The PDK used here is ASAP7 with modified .lib files: the timing, capacitance and power values were changed, while the .lef, .gds and wire RC files are unchanged. All results below are for the modified .lib, and differ from what the original PDK gives.

[src/rtl/spi_pkg.sv]
`default_nettype none
// ============================================================================
// spi_pkg : shared state encoding, RW constants and frame-width helper
// Rev 1.0
// ============================================================================
package spi_pkg;

    typedef enum logic [1:0] {
        IDLE = 2'd0,
        CMD  = 2'd1,
        DATA = 2'd2,
        DONE = 2'd3
    } state_e;

    localparam logic RW_WRITE = 1'b1;
    localparam logic RW_READ  = 1'b0;

    function automatic int frame_w(input int addr_w, input int data_w);
        return 1 + addr_w + data_w;
    endfunction

endpackage
`default_nettype wire

[src/rtl/spi_sync_edge.sv]
`default_nettype none
// ============================================================================
// spi_sync_edge : 2-flop synchronizer plus history flop, rise/fall pulses
// Rev 1.0
// ============================================================================
module spi_sync_edge
    import spi_pkg::*;
(
    input  logic clk,
    input  logic rst,
    input  logic d_i,
    output logic level_o,
    output logic rise_o,
    output logic fall_o
);

    logic s1_q;
    logic s2_q;
    logic hist_q;

    // Reset to 0 so a cs_n held low through reset never looks like a new frame start.
    always_ff @(posedge clk) begin
        if (rst) begin
            s1_q   <= 1'b0;
            s2_q   <= 1'b0;
            hist_q <= 1'b0;
        end else begin
            s1_q   <= d_i;
            s2_q   <= s1_q;
            hist_q <= s2_q;
        end
    end

    assign level_o = s2_q;
    assign rise_o  = s2_q & ~hist_q;
    assign fall_o  = ~s2_q & hist_q;

endmodule
`default_nettype wire

[src/rtl/spi_reg_bank.sv]
`default_nettype none
// ============================================================================
// spi_reg_bank : oversampled SPI (mode 0) register bank, RW+addr+data frames.
// Read-back on cipo is compiled in only when SPI_READBACK_EN is defined.
// Rev 1.0
// ============================================================================
module spi_reg_bank
    import spi_pkg::*;
#(
    parameter int NUM_REGS = 5,
    parameter int DATA_W   = 8,
    parameter int ADDR_W   = 7
) (
    input  logic                         clk,
    input  logic                         rst,
    input  logic                         sclk,
    input  logic                         cs_n,
    input  logic                         copi,
    output logic                         cipo,
    output logic [NUM_REGS*DATA_W-1:0]   regs,
    output logic                         wr_stb,
    output logic [ADDR_W-1:0]            wr_addr,
    output logic                         addr_err
);

    localparam int                FRAME_W    = frame_w(ADDR_W, DATA_W);
    localparam int                CNT_W      = $clog2(FRAME_W + 1);
    localparam int                CMD_W      = 1 + ADDR_W;
    localparam logic [CNT_W-1:0]  CMD_LAST   = CNT_W'(CMD_W - 1);
    localparam logic [CNT_W-1:0]  FRAME_LAST = CNT_W'(FRAME_W - 1);
    localparam logic [ADDR_W:0]   NUM_REGS_L = (ADDR_W + 1)'(NUM_REGS);

    logic sclk_rise;
    logic sclk_fall;
    logic cs_rise;
    logic cs_fall;
    logic copi_lvl;
    logic sclk_lvl_unused;
    logic cs_lvl_unused;
    logic copi_rise_unused;
    logic copi_fall_unused;

    spi_sync_edge u_sync_sclk (
        .clk     (clk),
        .rst     (rst),
        .d_i     (sclk),
        .level_o (sclk_lvl_unused),
        .rise_o  (sclk_rise),
        .fall_o  (sclk_fall)
    );

    spi_sync_edge u_sync_cs (
        .clk     (clk),
        .rst     (rst),
        .d_i     (cs_n),
        .level_o (cs_lvl_unused),
        .rise_o  (cs_rise),
        .fall_o  (cs_fall)
    );

    spi_sync_edge u_sync_copi (
        .clk     (clk),
        .rst     (rst),
        .d_i     (copi),
        .level_o (copi_lvl),
        .rise_o  (copi_rise_unused),
        .fall_o  (copi_fall_unused)
    );

    state_e              state_q, state_d;
    logic [CNT_W-1:0]    cnt_q, cnt_d;
    logic [CMD_W-1:0]    cmd_q, cmd_d;
    logic [DATA_W-1:0]   dat_q, dat_d;
    logic [DATA_W-1:0]   regs_q [NUM_REGS];
    logic [DATA_W-1:0]   regs_d [NUM_REGS];
    logic                wr_stb_q, wr_stb_d;
    logic [ADDR_W-1:0]   wr_addr_q, wr_addr_d;
    logic                addr_err_q, addr_err_d;

    logic [CMD_W-1:0]    cmd_shift;
    logic [DATA_W-1:0]   dat_shift;
    logic [ADDR_W-1:0]   cmd_addr;
    logic                cmd_rw;
    logic                addr_ok;

    assign cmd_shift = {cmd_q[CMD_W-2:0], copi_lvl};
    assign dat_shift = {dat_q[DATA_W-2:0], copi_lvl};
    assign cmd_addr  = cmd_q[ADDR_W-1:0];
    assign cmd_rw    = cmd_q[CMD_W-1];
    assign addr_ok   = ({1'b0, cmd_addr} < NUM_REGS_L);

`ifdef SPI_READBACK_EN
    logic [DATA_W-1:0]   rd_q, rd_d;
    logic                cipo_q, cipo_d;
    logic [DATA_W-1:0]   rd_word;

    // Addresses with no register fall through to zero.
    always_comb begin
        rd_word = '0;
        for (int k = 0; k < NUM_REGS; k++) begin
            if (cmd_shift[ADDR_W-1:0] == ADDR_W'(k)) begin
                rd_word = regs_q[k];
            end
        end
    end

    always_ff @(posedge clk) begin
        if (rst) begin
            rd_q   <= '0;
            cipo_q <= 1'b0;
        end else begin
            rd_q   <= rd_d;
            cipo_q <= cipo_d;
        end
    end

    assign cipo = cipo_q;
`else
    assign cipo = 1'b0;
`endif

    always_comb begin
        state_d    = state_q;
        cnt_d      = cnt_q;
        cmd_d      = cmd_q;
        dat_d      = dat_q;
        regs_d     = regs_q;
        wr_stb_d   = 1'b0;
        wr_addr_d  = wr_addr_q;
        addr_err_d = 1'b0;
`ifdef SPI_READBACK_EN
        rd_d       = rd_q;
        cipo_d     = cipo_q;
`endif
        unique case (state_q)
            IDLE: begin
                if (cs_fall) begin
                    cnt_d   = '0;
                    cmd_d   = '0;
                    dat_d   = '0;
                    state_d = CMD;
                end
            end
            CMD: begin
                if (cs_rise) begin
                    state_d = IDLE;
                end else if (sclk_rise) begin
                    cmd_d = cmd_shift;
                    cnt_d = cnt_q + CNT_W'(1);
                    if (cnt_q == CMD_LAST) begin
                        state_d = DATA;
`ifdef SPI_READBACK_EN
                        rd_d = (cmd_shift[CMD_W-1] == RW_READ) ? rd_word : '0;
`endif
                    end
                end
            end
            DATA: begin
                // Abort takes priority even over the final rising edge.
                if (cs_rise) begin
                    state_d = IDLE;
                end else begin
`ifdef SPI_READBACK_EN
                    if (sclk_fall) begin
                        cipo_d = rd_q[DATA_W-1];
                        rd_d   = {rd_q[DATA_W-2:0], 1'b0};
                    end
`endif
                    if (sclk_rise) begin
                        dat_d = dat_shift;
                        cnt_d = cnt_q + CNT_W'(1);
                        if (cnt_q == FRAME_LAST) begin
                            state_d = DONE;
                            if (!addr_ok) begin
                                addr_err_d = 1'b1;
                            end else if (cmd_rw == RW_WRITE) begin
                                wr_stb_d  = 1'b1;
                                wr_addr_d = cmd_addr;
                                for (int k = 0; k < NUM_REGS; k++) begin
                                    if (cmd_addr == ADDR_W'(k)) begin
                                        regs_d[k] = dat_shift;
                                    end
                                end
                            end
                        end
                    end
                end
            end
            DONE: begin
                if (cs_rise) begin
                    state_d = IDLE;
                end
            end
        endcase
`ifdef SPI_READBACK_EN
        if (state_d != DATA) begin
            cipo_d = 1'b0;
        end
`endif
    end

    always_ff @(posedge clk) begin
        if (rst) begin
            state_q    <= IDLE;
            cnt_q      <= '0;
            cmd_q      <= '0;
            dat_q      <= '0;
            regs_q     <= '{default: '0};
            wr_stb_q   <= 1'b0;
            wr_addr_q  <= '0;
            addr_err_q <= 1'b0;
        end else begin
            state_q    <= state_d;
            cnt_q      <= cnt_d;
            cmd_q      <= cmd_d;
            dat_q      <= dat_d;
            regs_q     <= regs_d;
            wr_stb_q   <= wr_stb_d;
            wr_addr_q  <= wr_addr_d;
            addr_err_q <= addr_err_d;
        end
    end

    generate
        for (genvar k = 0; k < NUM_REGS; k++) begin : g_flat
            assign regs[k*DATA_W +: DATA_W] = regs_q[k];
        end
    endgenerate

    assign wr_stb   = wr_stb_q;
    assign wr_addr  = wr_addr_q;
    assign addr_err = addr_err_q;

endmodule
`default_nettype wire

[config.mk]
export PLATFORM = asap7
export DESIGN_NAME = spi_reg_bank
export DESIGN_NICKNAME = d
export VERILOG_FILES = /design/src/rtl/spi_pkg.sv /design/src/rtl/spi_sync_edge.sv /design/src/rtl/spi_reg_bank.sv
export SDC_FILE = /design/constraint.sdc
export NUM_CORES = 1
export LEC_CHECK = 0
export BC_NLDM_LIB_FILES = /design/modified/asap7sc7p5t_AO_RVT_FF_nldm_211120.lib /design/modified/asap7sc7p5t_INVBUF_RVT_FF_nldm_220122.lib /design/modified/asap7sc7p5t_OA_RVT_FF_nldm_211120.lib /design/modified/asap7sc7p5t_SIMPLE_RVT_FF_nldm_211120.lib /design/modified/asap7sc7p5t_SEQ_RVT_FF_nldm_220123.lib
export BUFFER_PORTS_ARGS = -buffer_cell BUFx2_ASAP7_75t_R
export CELL_PAD_IN_SITES_DETAIL_PLACEMENT = 1
export CELL_PAD_IN_SITES_GLOBAL_PLACEMENT = 1
export CORE_ASPECT_RATIO = 2
export CORE_MARGIN = 1
export CORE_UTILIZATION = 40
export CORNER = BC
export DETAILED_ROUTE_END_ITERATION = 16
export GPL_ROUTABILITY_DRIVEN = 0
export PLACE_DENSITY = 0.74
export SETUP_SLACK_MARGIN = 5.0
export SLEW_MARGIN = 20
export SYNTH_ARGS = -nofsm -noshare
export SYNTH_HDL_FRONTEND = slang
export SYNTH_SLANG_ARGS = --single-unit
[constraint.sdc]
# times in ps, capacitances in fF
create_clock -name clk -period 250 [get_ports clk]
set_input_delay 50 -clock clk [delete_from_list [all_inputs] [get_ports clk]]
set_output_delay 50 -clock clk [all_outputs]
set_load 3 [all_outputs]
[asap7_excerpts/config.mk]
# Some lines of asap7/config.mk
# A value set with ?= is a default, which the design's own settings replace.
export DONT_USE_CELLS          = *x1p*_ASAP7* *xp*_ASAP7*
export DONT_USE_CELLS          += SDF* ICG*
export IO_PLACER_H             ?= M4
export IO_PLACER_V             ?= M5
export PLACE_DENSITY ?= 0.60
export MIN_ROUTING_LAYER       ?= M2
export MIN_CLK_ROUTING_LAYER   ?= M4
export MAX_ROUTING_LAYER       ?= M7
[asap7_excerpts/tech.lef]
# Some lines of asap7/lef/asap7_tech_1x_201209.lef
LAYER M2
  TYPE ROUTING ;
  DIRECTION HORIZONTAL ;
  WIDTH 0.018 ;
  PITCH 0.045 0.036 ;
END M2
LAYER M3
  TYPE ROUTING ;
  DIRECTION VERTICAL ;
  PITCH 0.036 ;
  WIDTH 0.018 ;
END M3
LAYER M4
  TYPE ROUTING ;
  DIRECTION HORIZONTAL ;
  PITCH 0.048 ;
  WIDTH 0.024 ;
END M4
LAYER M5
  TYPE ROUTING ;
  DIRECTION VERTICAL ;
  PITCH 0.048 ;
  WIDTH 0.024 ;
END M5
LAYER M6
  TYPE ROUTING ;
  DIRECTION HORIZONTAL ;
  PITCH 0.064 ;
  WIDTH 0.032 ;
END M6
LAYER M7
  TYPE ROUTING ;
  DIRECTION VERTICAL ;
  PITCH 0.064 ;
  WIDTH 0.032 ;
  TYPE ROUTING ;
  DIRECTION VERTICAL ;
END M7
# Some lines of asap7/lef/asap7sc7p5t_28_R_1x_220121a.lef
SITE asap7sc7p5t
  CLASS CORE ;
  SIZE 0.054 BY 0.270 ;
END asap7sc7p5t
[asap7_excerpts/setRC.tcl]
# Some lines of asap7/setRC.tcl
# kohm/um and fF/um, for estimates until the routed wires are extracted.
set_layer_rc -layer M2 -resistance 4.62311E-02 -capacitance 1.84542E-01
set_layer_rc -layer M3 -resistance 3.63251E-02 -capacitance 1.53955E-01
set_layer_rc -layer M4 -resistance 2.03083E-02 -capacitance 1.89434E-01
set_layer_rc -layer M5 -resistance 1.93005E-02 -capacitance 1.71593E-01
set_layer_rc -layer M6 -resistance 1.18619E-02 -capacitance 1.76146E-01
set_layer_rc -layer M7 -resistance 1.25311E-02 -capacitance 1.47030E-01
set_wire_rc -signal -resistance 3.23151E-02 -capacitance 1.73323E-01
set_wire_rc -clock -resistance 5.13971E-02 -capacitance 1.44549E-01
[asap7_excerpts/modified/cells.lib]
/* modified .lib: these are not the original PDK's values */
/* An excerpt, not the whole library; the values are the modified ones that the flow read. Cells:
   for some kinds of gate, the type with the most total area after synthesis (run 1). It also covers
   part of the worst setup path after synthesis (run 1). Some of that path's arcs have their delay
   table, with only the index points near the path's slews and loads. Where several tables fit an
   arc's edges, the slowest sets its delay; tables that set no delay on this path are left out. The
   other tables are samples, cut to their first index points. All files have the units and
   conditions of the first. Other cells, attributes and tables are omitted. */
/* /design/modified/asap7sc7p5t_AO_RVT_FF_nldm_211120.lib (modified) */
library (asap7sc7p5t_AO_RVT_FF_nldm_211120) {
  delay_model : table_lookup;
  capacitive_load_unit (1,ff);
  leakage_power_unit : "1pW";
  time_unit : "1ps";
  voltage_unit : "1V";
  nom_voltage : 0.77;
  lu_table_template (delay_template_7x7_x1) {
    variable_1 : input_net_transition;
    variable_2 : total_output_net_capacitance;
  }
  cell (AO21x1_ASAP7_75t_R) {
    area : 0.08748;
    leakage_power () {
      value : 86.1159;
    }
    pin (Y) {
      direction : output;
      function : "(A1 * A2) + (B)";
      timing () {
        related_pin : "A1";
        timing_sense : positive_unate;
        timing_type : combinational;
        cell_rise (delay_template_7x7_x1) {
          index_1 ("5, 10");
          index_2 ("0.72, 1.44");
          values ( \
            "16.3663, 19.3855", \
            "17.5317, 20.5558" \
          );
        }
      }
    }
    pin (A1) {
      direction : input;
      capacitance : 0.861811;
    }
    pin (A2) {
      direction : input;
      capacitance : 0.8815;
    }
    pin (B) {
      direction : input;
      capacitance : 0.881904;
    }
  }
}
/* /design/modified/asap7sc7p5t_INVBUF_RVT_FF_nldm_220122.lib (modified) */
library (asap7sc7p5t_INVBUF_RVT_FF_nldm_211120) {
  lu_table_template (delay_template_7x7_x1) {
    variable_1 : input_net_transition;
    variable_2 : total_output_net_capacitance;
  }
  power_lut_template (power_template_7x7_x1) {
    variable_1 : input_transition_time;
    variable_2 : total_output_net_capacitance;
  }
  cell (BUFx12f_ASAP7_75t_R) {
    area : 0.26244;
    pin (Y) {
      direction : output;
      function : "A";
      timing () {
        related_pin : "A";
        timing_sense : positive_unate;
        timing_type : combinational;
        cell_fall (delay_template_7x7_x1) {
          index_1 ("10, 20");
          index_2 ("5.76, 11.52, 23.04");
          values ( \
            "15.1017, 17.0073, 20.2083", \
            "18.3825, 20.3028, 23.5227" \
          );
        }
      }
    }
    pin (A) {
      direction : input;
      capacitance : 2.93998;
    }
  }
  cell (BUFx2_ASAP7_75t_R) {
    area : 0.0729;
    leakage_power () {
      value : 68.7131;
    }
    pin (Y) {
      direction : output;
      function : "A";
    }
    pin (A) {
      direction : input;
      capacitance : 0.652057;
    }
  }
  cell (INVx1_ASAP7_75t_R) {
    area : 0.04374;
    leakage_power () {
      value : 38.4871;
    }
    pin (Y) {
      direction : output;
      function : "!A";
      timing () {
        related_pin : "A";
        timing_sense : negative_unate;
        timing_type : combinational;
        cell_rise (delay_template_7x7_x1) {
          index_1 ("5, 10");
          index_2 ("0.72, 1.44, 2.88");
          values ( \
            "5.71435, 7.88715, 12.1418", \
            "7.34051, 9.73738, 13.9729" \
          );
        }
      }
      internal_power () {
        related_pin : "A";
        rise_power (power_template_7x7_x1) {
          index_1 ("5, 10, 20");
          index_2 ("0.72, 1.44");
          values ( \
            "0.134258, 0.138273", \
            "0.129267, 0.131684", \
            "0.131011, 0.131955" \
          );
        }
      }
    }
    pin (A) {
      direction : input;
      capacitance : 0.629019;
    }
  }
}
/* /design/modified/asap7sc7p5t_OA_RVT_FF_nldm_211120.lib (modified) */
library (asap7sc7p5t_OA_RVT_FF_nldm_211120) {
  lu_table_template (delay_template_7x7_x1) {
    variable_1 : input_net_transition;
    variable_2 : total_output_net_capacitance;
  }
  power_lut_template (power_template_7x7_x1) {
    variable_1 : input_transition_time;
    variable_2 : total_output_net_capacitance;
  }
  cell (OA211x2_ASAP7_75t_R) {
    area : 0.11664;
    leakage_power () {
      value : 118.66;
    }
    pin (Y) {
      direction : output;
      function : "(A1 * B * C) + (A2 * B * C)";
      timing () {
        related_pin : "B";
        timing_sense : positive_unate;
        timing_type : combinational;
        when : "(A1 * A2 * C)";
        cell_fall (delay_template_7x7_x1) {
          index_1 ("5, 10");
          index_2 ("1.44, 2.88");
          values ( \
            "25.3152, 28.1653", \
            "26.883, 29.7298" \
          );
        }
      }
      internal_power () {
        related_pin : "C";
        when : "(!A1 * A2 * B)";
        rise_power (power_template_7x7_x1) {
          index_1 ("5, 10, 20");
          index_2 ("1.44, 2.88");
          values ( \
            "0.282989, 0.290387", \
            "0.280365, 0.287512", \
            "0.277107, 0.283146" \
          );
        }
      }
    }
    pin (A1) {
      direction : input;
      capacitance : 0.611518;
    }
    pin (A2) {
      direction : input;
      capacitance : 0.644573;
    }
    pin (B) {
      direction : input;
      capacitance : 0.493829;
    }
    pin (C) {
      direction : input;
      capacitance : 0.505405;
    }
  }
}
/* /design/modified/asap7sc7p5t_SIMPLE_RVT_FF_nldm_211120.lib (modified) */
library (asap7sc7p5t_SIMPLE_RVT_FF_nldm_250407) {
  lu_table_template (delay_template_7x7) {
    variable_1 : input_net_transition;
    variable_2 : total_output_net_capacitance;
  }
  cell (AND3x1_ASAP7_75t_R) {
    area : 0.08748;
    cell_leakage_power : 53.5203;
    leakage_power () {
      value : 53.5203;
    }
    pin (Y) {
      direction : output;
      function : "(A * B * C)";
      timing () {
        related_pin : "A";
        timing_sense : positive_unate;
        timing_type : combinational;
        cell_rise (delay_template_7x7) {
          index_1 ("5, 10");
          index_2 ("0.72, 1.44, 2.88");
          values ( \
            "14.7516, 17.1492, 21.2431", \
            "15.9277, 18.3119, 22.3994" \
          );
        }
      }
    }
    pin (A) {
      direction : input;
      capacitance : 0.699055;
    }
    pin (B) {
      direction : input;
      capacitance : 0.655318;
    }
    pin (C) {
      direction : input;
      capacitance : 0.690596;
    }
  }
  cell (NAND2x1_ASAP7_75t_R) {
    area : 0.08748;
    cell_leakage_power : 67.181;
    leakage_power () {
      value : 67.181;
    }
    pin (Y) {
      direction : output;
      function : "(!A) + (!B)";
      timing () {
        related_pin : "A";
        timing_sense : negative_unate;
        timing_type : combinational;
        cell_rise (delay_template_7x7) {
          index_1 ("5, 10");
          index_2 ("0.72, 1.44");
          values ( \
            "7.28964, 9.17177", \
            "8.83034, 10.7237" \
          );
        }
      }
    }
    pin (A) {
      direction : input;
      capacitance : 1.32715;
    }
    pin (B) {
      direction : input;
      capacitance : 1.32908;
    }
  }
  cell (NOR2x1_ASAP7_75t_R) {
    area : 0.08748;
    cell_leakage_power : 52.2951;
    leakage_power () {
      value : 52.2951;
    }
    pin (Y) {
      direction : output;
      function : "(!A * !B)";
      timing () {
        related_pin : "A";
        timing_sense : negative_unate;
        timing_type : combinational;
        cell_rise (delay_template_7x7) {
          index_1 ("5, 10");
          index_2 ("0.72, 1.44, 2.88");
          values ( \
            "6.52121, 8.33682, 11.8879", \
            "7.69256, 9.56612, 13.135" \
          );
        }
      }
    }
    pin (A) {
      direction : input;
      capacitance : 1.44896;
    }
    pin (B) {
      direction : input;
      capacitance : 1.46857;
    }
  }
  cell (OR3x1_ASAP7_75t_R) {
    area : 0.08748;
    cell_leakage_power : 56.7892;
    leakage_power () {
      value : 56.7892;
    }
    pin (Y) {
      direction : output;
      function : "(A) + (B) + (C)";
      timing () {
        related_pin : "C";
        timing_sense : positive_unate;
        timing_type : combinational;
        cell_fall (delay_template_7x7) {
          index_1 ("5, 10");
          index_2 ("0.72, 1.44");
          values ( \
            "24.6851, 27.894", \
            "25.7906, 28.9982" \
          );
        }
      }
    }
    pin (A) {
      direction : input;
      capacitance : 0.62101;
    }
    pin (B) {
      direction : input;
      capacitance : 0.582528;
    }
    pin (C) {
      direction : input;
      capacitance : 0.613955;
    }
  }
  cell (TIELOx1_ASAP7_75t_R) {
    area : 0.04374;
    cell_leakage_power : 1.65689;
    leakage_power () {
      value : 1.65689;
    }
    pin (L) {
      direction : output;
      function : "0";
    }
  }
  cell (XNOR2x2_ASAP7_75t_R) {
    area : 0.16038;
    cell_leakage_power : 194.5;
    leakage_power () {
      value : 194.5;
    }
    pin (Y) {
      direction : output;
      function : "(A * B) + (!A * !B)";
      timing () {
        related_pin : "A";
        timing_sense : non_unate;
        timing_type : combinational;
        cell_rise (delay_template_7x7) {
          index_1 ("5, 10");
          index_2 ("1.44, 2.88");
          values ( \
            "20.7353, 23.0027", \
            "21.8907, 24.1635" \
          );
        }
      }
    }
    pin (A) {
      direction : input;
      capacitance : 1.0606;
    }
    pin (B) {
      direction : input;
      capacitance : 0.994053;
    }
  }
}
/* /design/modified/asap7sc7p5t_SEQ_RVT_FF_nldm_220123.lib (modified) */
library (asap7sc7p5t_SEQ_RVT_FF_nldm_220123) {
  lu_table_template (delay_template_7x7) {
    variable_1 : input_net_transition;
    variable_2 : total_output_net_capacitance;
  }
  power_lut_template (passive_power_template_7x1) {
    variable_1 : input_transition_time;
  }
  cell (DFFHQNx1_ASAP7_75t_R) {
    area : 0.2916;
    leakage_power () {
      value : 123.572;
    }
    pin (QN) {
      direction : output;
      function : "IQN";
      timing () {
        related_pin : "CLK";
        timing_sense : non_unate;
        timing_type : rising_edge;
        cell_fall (delay_template_7x7) {
          index_1 ("5, 10");
          index_2 ("2.88, 5.76, 11.52");
          values ( \
            "39.0716, 47.4, 61.2909", \
            "40.5093, 48.8368, 62.7139" \
          );
        }
      }
    }
    pin (CLK) {
      direction : input;
      capacitance : 0.54289;
      internal_power () {
        when : "(!D * !QN)";
        fall_power (passive_power_template_7x1) {
          index_1 ("5, 10, 20");
          values ( \
            "0.795632, 0.78921, 0.783494" \
          );
        }
      }
    }
    pin (D) {
      direction : input;
      capacitance : 0.646204;
    }
    ff (IQN,IQNN) {
      clocked_on : "CLK";
      next_state : "!D";
    }
  }
}
The following results are with the modified .lib, not the original.
Cells and area after synthesis (run 1), for the excerpt's cell types
{"cell_type": "DFFHQNx1", "n": 79, "area_um2": 23.036}
{"cell_type": "OA211x2", "n": 31, "area_um2": 3.616}
{"cell_type": "INVx1", "n": 73, "area_um2": 3.193}
{"cell_type": "AND3x1", "n": 30, "area_um2": 2.624}
{"cell_type": "OR3x1", "n": 26, "area_um2": 2.274}
{"cell_type": "NOR2x1", "n": 24, "area_um2": 2.100}
{"cell_type": "NAND2x1", "n": 22, "area_um2": 1.925}
{"cell_type": "AO21x1", "n": 17, "area_um2": 1.487}
{"cell_type": "BUFx2", "n": 20, "area_um2": 1.458}
{"cell_type": "BUFx12f", "n": 1, "area_um2": 0.262}
{"cell_type": "XNOR2x2", "n": 1, "area_um2": 0.160}
{"cell_type": "TIELOx1", "n": 1, "area_um2": 0.044}
{"cell_type": "other types (21)", "n": 72, "area_um2": 8.194}
{"cell_type": "all cells", "n": 397, "area_um2": 50.374}

Slew, load and delay along the worst setup path after synthesis (run 1)
Ideal clock, no wire load.
{"block": "synth_path_start", "path_type": "register -> register", "launch_clock_arrival_ps": 0.0}
{"cell_type": "DFFHQNx1", "pins": "CLK->QN", "edge_in_out": "rise->fall", "in_slew_ps": 0.0, "fanout": 5, "load_cap_fF": 5.54, "cell_delay_ps": 45.3, "out_arrival_ps": 45.3}
{"cell_type": "OR5x1", "pins": "B->Y", "edge_in_out": "fall->fall", "in_slew_ps": 34.9, "fanout": 5, "load_cap_fF": 2.90, "cell_delay_ps": 52.6, "out_arrival_ps": 98.0}
{"cell_type": "OR5x1", "pins": "B->Y", "edge_in_out": "fall->fall", "in_slew_ps": 28.8, "fanout": 1, "load_cap_fF": 1.50, "cell_delay_ps": 44.8, "out_arrival_ps": 142.8}
{"cell_type": "BUFx6f", "pins": "A->Y", "edge_in_out": "fall->fall", "in_slew_ps": 19.8, "fanout": 7, "load_cap_fF": 7.51, "cell_delay_ps": 20.5, "out_arrival_ps": 163.3}
{"cell_type": "BUFx12f", "pins": "A->Y", "edge_in_out": "fall->fall", "in_slew_ps": 11.0, "fanout": 10, "load_cap_fF": 6.14, "cell_delay_ps": 15.6, "out_arrival_ps": 178.9}
{"cell_type": "OR3x1", "pins": "C->Y", "edge_in_out": "fall->fall", "in_slew_ps": 7.3, "fanout": 1, "load_cap_fF": 0.49, "cell_delay_ps": 24.2, "out_arrival_ps": 203.0}
{"cell_type": "OA211x2", "pins": "B->Y", "edge_in_out": "fall->fall", "in_slew_ps": 9.4, "fanout": 1, "load_cap_fF": 0.64, "cell_delay_ps": 25.1, "out_arrival_ps": 228.1}
{"block": "synth_path_end", "t_arrival_ps": 228.1, "t_required_ps": 240.5, "path_slack_ps": 12.4}

The following results are with the modified .lib, not the original.
==> flow_metrics.tcl, run 1 <==
set metrics [dict create \
    worstSetupStartpointType "flop" \
    synth_top_area_share_pct 45.73 \
    syn_inst 397 \
    cp.arrival_ps 291 \
    path_max_fanout 25 \
    synth_seq_area_share_pct 45.73 \
    tightest_slew_ps 81.92 \
    drtIter0Drc 67 \
    drcViolationCount 0 \
    dieArea_sq_um 177.5 \
    yosys-top-cells-area "DFFHQNx1 (46%), OA211x2 (7.2%), INVx1 (6.3%)" \
    post-route-worst-setup-slack_ps 13.84 \
    grt_pass1_vias 3544 \
    fin_area_sq_um 59.15 \
    hold_violations 0 \
    synth-main-ff-cell "DFFHQNx1" \
    holdWs_ps 5.897 \
    netlist_area_sq_um 50.37 \
    m3_length_um 604 \
    clock_sinks 79 \
    cts_tree "built" \
    hpwl_um 799 \
    overflow 0 \
    rows 58 \
    design.core.area_sq_um 123.5 \
    syn_area_per_cell_sq_um 0.1269 \
    fillers 843 \
    synth_nets 402 \
    rsz0062_at_grt "false" \
    dpl.cell_count 558 \
    clkSlewWorstSetupHoldPaths_ps 22 \
    status "completed" \
    grt_pass1_wl_um 1621 \
    power_mw 0.8627 \
    dr_total_vias 3475 \
    timing.final.crit_period_ps 236.2 \
    grtUsageTotal_pct 7.167 \
    most-common-layout-cells "DFFHQNx1 (79), INVx1 (73), BUFx2 (53), OA211x2 (31), AND3x1 (30)" \
    die_w_um 9.935 \
    area.growth.synth_to_final_pct 17.42 \
    utilization_pct 47.91 \
    cts_made_buffers 9 \
    wl_per_cell_um 1.774 \
    maxCapViolations 0 \
    via_per_inst 6.054 \
    ys_types 33 \
    worst-setup-path-type "flop to flop" \
    fin_crit_sh_pct 94.46 \
    ant_nets 0 \
    io_buffers 53 \
    power_density_nw_per_um2 14580 \
    postSynth.asyncResetShare_pct 0 \
    nets 458 \
    fmax_mhz 4234 \
    slew_viol_final 0 \
    cts_root_buf "BUFx4" \
    post_cts_resized 0 \
    yosysWarningCount 1 \
    insertion_delay_ps 54 \
    final_common_cell "DFFHQNx1" \
    layout-drive-gt1-share_pct 31.44 \
    clock_path_buffers 2 \
    required_ps 304 \
    m2_length_um 334 \
    ys_seq_elements 79 \
    start_util_pct 40.80 \
    cp-end-kind "flop" \
    dr_wl_m4_um 47 \
    finalClockSkew_ps 3.885 \
    dp_slack_ps 11.78 \
    wirelength_um 1018 \
    synth_top_cell_by_area "DFFHQNx1" \
    min_path_type "input pin to flop" \
    firstDrtPassIters 3 \
    htree_levels 3 \
    maxSlewHeadroom_pct 74.40 \
    instances_no_fill 574 \
    cts.hold.buffers_added 0 \
    grt_max_degree 27 \
    setup_tns_ps 0 \
    ioPinCount 55 \
    num_antenna_cells 0 \
    p_leak_nw 34.08 \
    r2r_setup_slack_ps 14 \
    final-setup-viol-count 0 \
    cts_setup_buffers 0 \
    peakVddDrop_mv 3.828 \
    die_h_um 17.87 \
    place_area_sq_um 57.01 \
]
[power by group]
| part | total, mW | internal, mW | switching, mW |
|---|---|---|---|
| logic | 0.0329 | 0.0109 | 0.0219 |
| clock network | 0.310 | 0.116 | 0.194 |
| registers | 0.520 | 0.518 | 0.00232 |
| total | 0.863 | 0.644 | 0.218 |
[critical path: stages, from the launching register on]
cell	delay [ps]
DFFHQNx1	44
OR5x1	57
OR5x1	47
BUFx6f	26
OR3x1	30
OA211x2	26
[cell families after synthesis]
family                    count (synthesis)  synth area share [%]
DFF                                      79                 45.73
AOI/OAI and AO/OA                        77                 17.13
buffers and inverters                    99                 10.85
and+or+nand+nor                         139                 25.56
xor gates and xnor gates                  2                0.6368
other                                     1               0.08683
[state kept, by name, indices dropped and copies added, names as in the netlist]
| register | flops |
|---|---|
| wr_stb | 1 |
| u_sync_copi.s1_q | 1 |
| u_sync_copi.level_o | 1 |
| addr_err | 1 |
| regs | 40 |
| u_sync_sclk.s1_q | 1 |
| u_sync_sclk.hist_q | 1 |
| cnt_q | 5 |
| u_sync_sclk.level_o | 1 |
| wr_addr | 7 |
| u_sync_cs.hist_q | 1 |
| state_q | 2 |
| cmd_q | 8 |
| u_sync_cs.level_o | 1 |
| u_sync_cs.s1_q | 1 |
| dat_q | 7 |
[cells in the mapped netlist, types with 10 or more instances]
cell / instances
DFFHQNx1: 79
INVx1: 73
OA211x2: 31
AND3x1: 30
OR3x1: 26
NOR2x1: 24
NAND2x1: 22
BUFx2: 20
AO21x1: 17
OA21x2: 11
AND2x2: 10
OAI21x1: 10
OR4x1: 10
[cell type report]
type	instances	area [sq um]	share of cell area, %
well taps	116	3.383	5.719
repair buffers	70	5.468	9.243
inverters	74	3.251	5.497
clock buffers	10	1.152	1.947
flip-flops and latches	79	23.04	38.95
clock inverters	6	0.9914	1.676
tie cells	1	0.04374	0.07395
multi-input cells	218	21.83	36.90
[per-layer routing]
metal  up-vias  track usage, %  share of wire, %
M3         122           18.02                59
M7           -               0                 0
M4          41           1.744               4.6
M2        1880           11.86                33
M6           0               0                 0
M1        1432               -                 -
M5           0           2.467               3.1
[worst paths after layout]
check / from / to / cells past startpoint
worst min-delay path: sclk / u_sync_sclk.s1_q / 2
worst min register to register: u_sync_sclk.s1_q / u_sync_sclk.level_o / 1
worst max-delay path: cnt_q[2] / regs[29] / 5
worst max register to register: cnt_q[2] / regs[29] / 5
Power figures use the tool's default switching activity.
==> inputs of run 2 (changes only) <==
--- a/config.mk
+++ b/config.mk
@@ -15,7 +15,7 @@
 export CORNER = BC
 export DETAILED_ROUTE_END_ITERATION = 16
 export GPL_ROUTABILITY_DRIVEN = 0
-export PLACE_DENSITY = 0.74
+export PLACE_DENSITY = 0.77
 export SETUP_SLACK_MARGIN = 5.0
 export SLEW_MARGIN = 20
 export SYNTH_ARGS = -nofsm -noshare
==> constraint.sdc (replaced) <==
# times in ps, capacitances in fF
create_clock -name clk -period 190 [get_ports clk]
set_input_delay 38 -clock clk [delete_from_list [all_inputs] [get_ports clk]]
set_output_delay 38 -clock clk [all_outputs]
set_load 3 [all_outputs]
The following results are with the modified .lib, not the original.
==> run 2 against run 1 <==
The flow now finishes with violations (negative setup slack). Final area up 8.6%. Global-route usage up 0.74 points. Combinational power increased by 70%. Clock power grew 25%. Register-to-register slack lost 45 ps. Via count up 7.8%. Clock skew shrank 0.19 ps. Critical path depth up 1. Wire length grew 12%. Non-clock buffer count rose by 50. Flip-flop and latch count unchanged. Critical path type unchanged. Critical endpoint is now regs[8]. Largest cell class unchanged. Highest routed layer unchanged.
==> flow_metrics.tcl, run 2 (synthesis gave the netlist of run 1 again) <==
set metrics [dict create \
    grt_pass1_vias 3857 \
    grtUsageTotal_pct 7.905 \
    r2r_end "regs[8]" \
    grt_max_degree 32 \
    clock_sinks 79 \
    dieArea_sq_um 177.5 \
    worstSetupStartpointType "flop" \
    dr_total_vias 3746 \
    path_max_fanout 11 \
    peakVddDrop_mv 4.346 \
    ant_nets 0 \
    clock_path_buffers 2 \
    die_w_um 9.935 \
    multi_input_area_sq_um 22.23 \
    finalClockSkew_ps 3.690 \
    setup_tns_ps -1047 \
    wl_per_cell_um 1.828 \
    hold_depth 3 \
    io_buffers 53 \
    m2_length_um 349 \
    cts_root_buf "BUFx4" \
    timing.final.crit_period_ps 221.6 \
    via_per_inst 6.013 \
    ioPinCount 55 \
    utilization_pct 52.01 \
    ff2ff_path_depth 6 \
    hpwl_um 871.9 \
    seqCellArea_sq_um 23.08 \
    largest_register_ff_count 40 \
    holdCritStartpoint "sclk" \
    rsz0062_at_grt "true" \
    start_util_pct 40.80 \
    final_common_cell "DFFHQNx1" \
    nets 508 \
    die_h_um 17.87 \
    power_mw 1.129 \
    worst-setup-path-type "flop to flop" \
    power_density_nw_per_um2 17580 \
    r2r_setup_slack_ps -32 \
    slew_viol_final 0 \
    layout-drive-gt1-share_pct 40.63 \
    min_path_type "input pin to flop" \
    design.core.area_sq_um 123.5 \
    maxSlewHeadroom_pct 82.81 \
    cp-end-kind "flop" \
    dpl.cell_count 592 \
    cts_tree "built" \
    grt_pass1_wl_um 1785 \
    area.growth.synth_to_final_pct 27.47 \
    m3_length_um 696 \
    insertion_delay_ps 54 \
    most-common-layout-cells "DFFHQNx1 (76), INVx1 (69), BUFx2 (58), BUFx3 (47), OA211x2 (31)" \
    status "complete, but fails checks" \
    fin_crit_sh_pct 116.6 \
    clkSlewWorstSetupHoldPaths_ps 22 \
    dr_wl_m4_um 55 \
    final-setup-viol-count 59 \
    instances_no_fill 623 \
    p_leak_nw 41.00 \
    hold_violations 0 \
    cp.arrival_ps 267 \
    holdPathEnd "u_sync_sclk.s1_q" \
    firstDrtPassIters 3 \
    critical_path.reg2reg.startpoint "cnt_q[3]" \
    fmax_mhz 4513 \
    maxCapViolations 0 \
    violations "negative setup slack" \
    htree_levels 3 \
    post-route-worst-setup-slack_ps -31.59 \
    tightest_slew_ps 55.02 \
    drcViolationCount 0 \
    required_ps 236 \
    num_antenna_cells 0 \
    rows 58 \
    drtIter0Drc 36 \
    overflow 0 \
    fillers 899 \
    cts_made_buffers 9 \
    wirelength_um 1139 \
]
==> run 2: area by class of cell <==
class / instances / share of cell area, %
Sequential cell: 79 / 35.94
Multi-Input combinational cell: 218 / 34.63
Timing Repair Buffer: 120 / 16.39
Tap cell: 116 / 5.268
Inverter: 74 / 5.200
Clock buffer: 10 / 1.794
Clock inverter: 5 / 0.7039
Tie cell: 1 / 0.06812
==> run 2: power by group <==
| part | internal [mW] | switching (mW) | leakage (nW) |
|---|---|---|---|
| logic | 0.0228 | 0.0332 | 29.1 |
| clock network | 0.147 | 0.241 | 1.13 |
| registers | 0.681 | 0.00245 | 10.8 |
==> run 2: through the flow <==
| step | setup slack, ps | hold slack, ps | instance area [sq um] |
|---|---|---|---|
| finish | -31.59 | 7.602 | 64.21 |
| global route | -36.05 | 3.932 | 64.21 |
| CTS | -29.35 | 6.490 | 63.70 |
| detailed placement | -39.30 | 33.09 | 60.43 |
| global placement | -36.20 | 32.89 | 60.43 |
| floorplan | -42.55 | 32.33 | 50.88 |
==> run 2: layer usage <==
metal / GRT usage [%] / part of all wire [%] / vias up
M4: 2.157 / 4.8 / 49
M3: 20.31 / 61 / 139
M1: - / - / 1530
M6: 0 / 0 / 0
M2: 12.17 / 31 / 2028
M7: 0 / 0 / -
M5: 2.905 / 3.3 / 0
==> run 2: worst max path at each step <==
stage / to / start / cells after the start
final: regs[8] / cnt_q[3] / 6
after CTS: regs[31] / cnt_q[3] / 5
after global placement: regs[4] / cnt_q[4] / 5
after detailed placement: regs[4] / cnt_q[4] / 5
after global routing: regs[30] / cnt_q[4] / 6
after floorplan: regs[31] / cnt_q[1] / 6
==> run 2: critical path: stages (launching register included) <==
cell and delay, ps:
DFFHQNx1 40, OR5x1 55, OR5x1 49, BUFx6f 24, BUFx3 19, OAI21x1 9, AND3x1 18
==> run 2: timing repair <==
item | in CTS | in global routing
gates resized for setup | 18 | 2
endpoints found under the hold margin | 3 | 0
cloned | 1 | 1
hold buffers | 3 | 0
setup buffers | 8 | 5
endpoints found under the setup margin | 61 | 62
pin swaps | 21 | 24
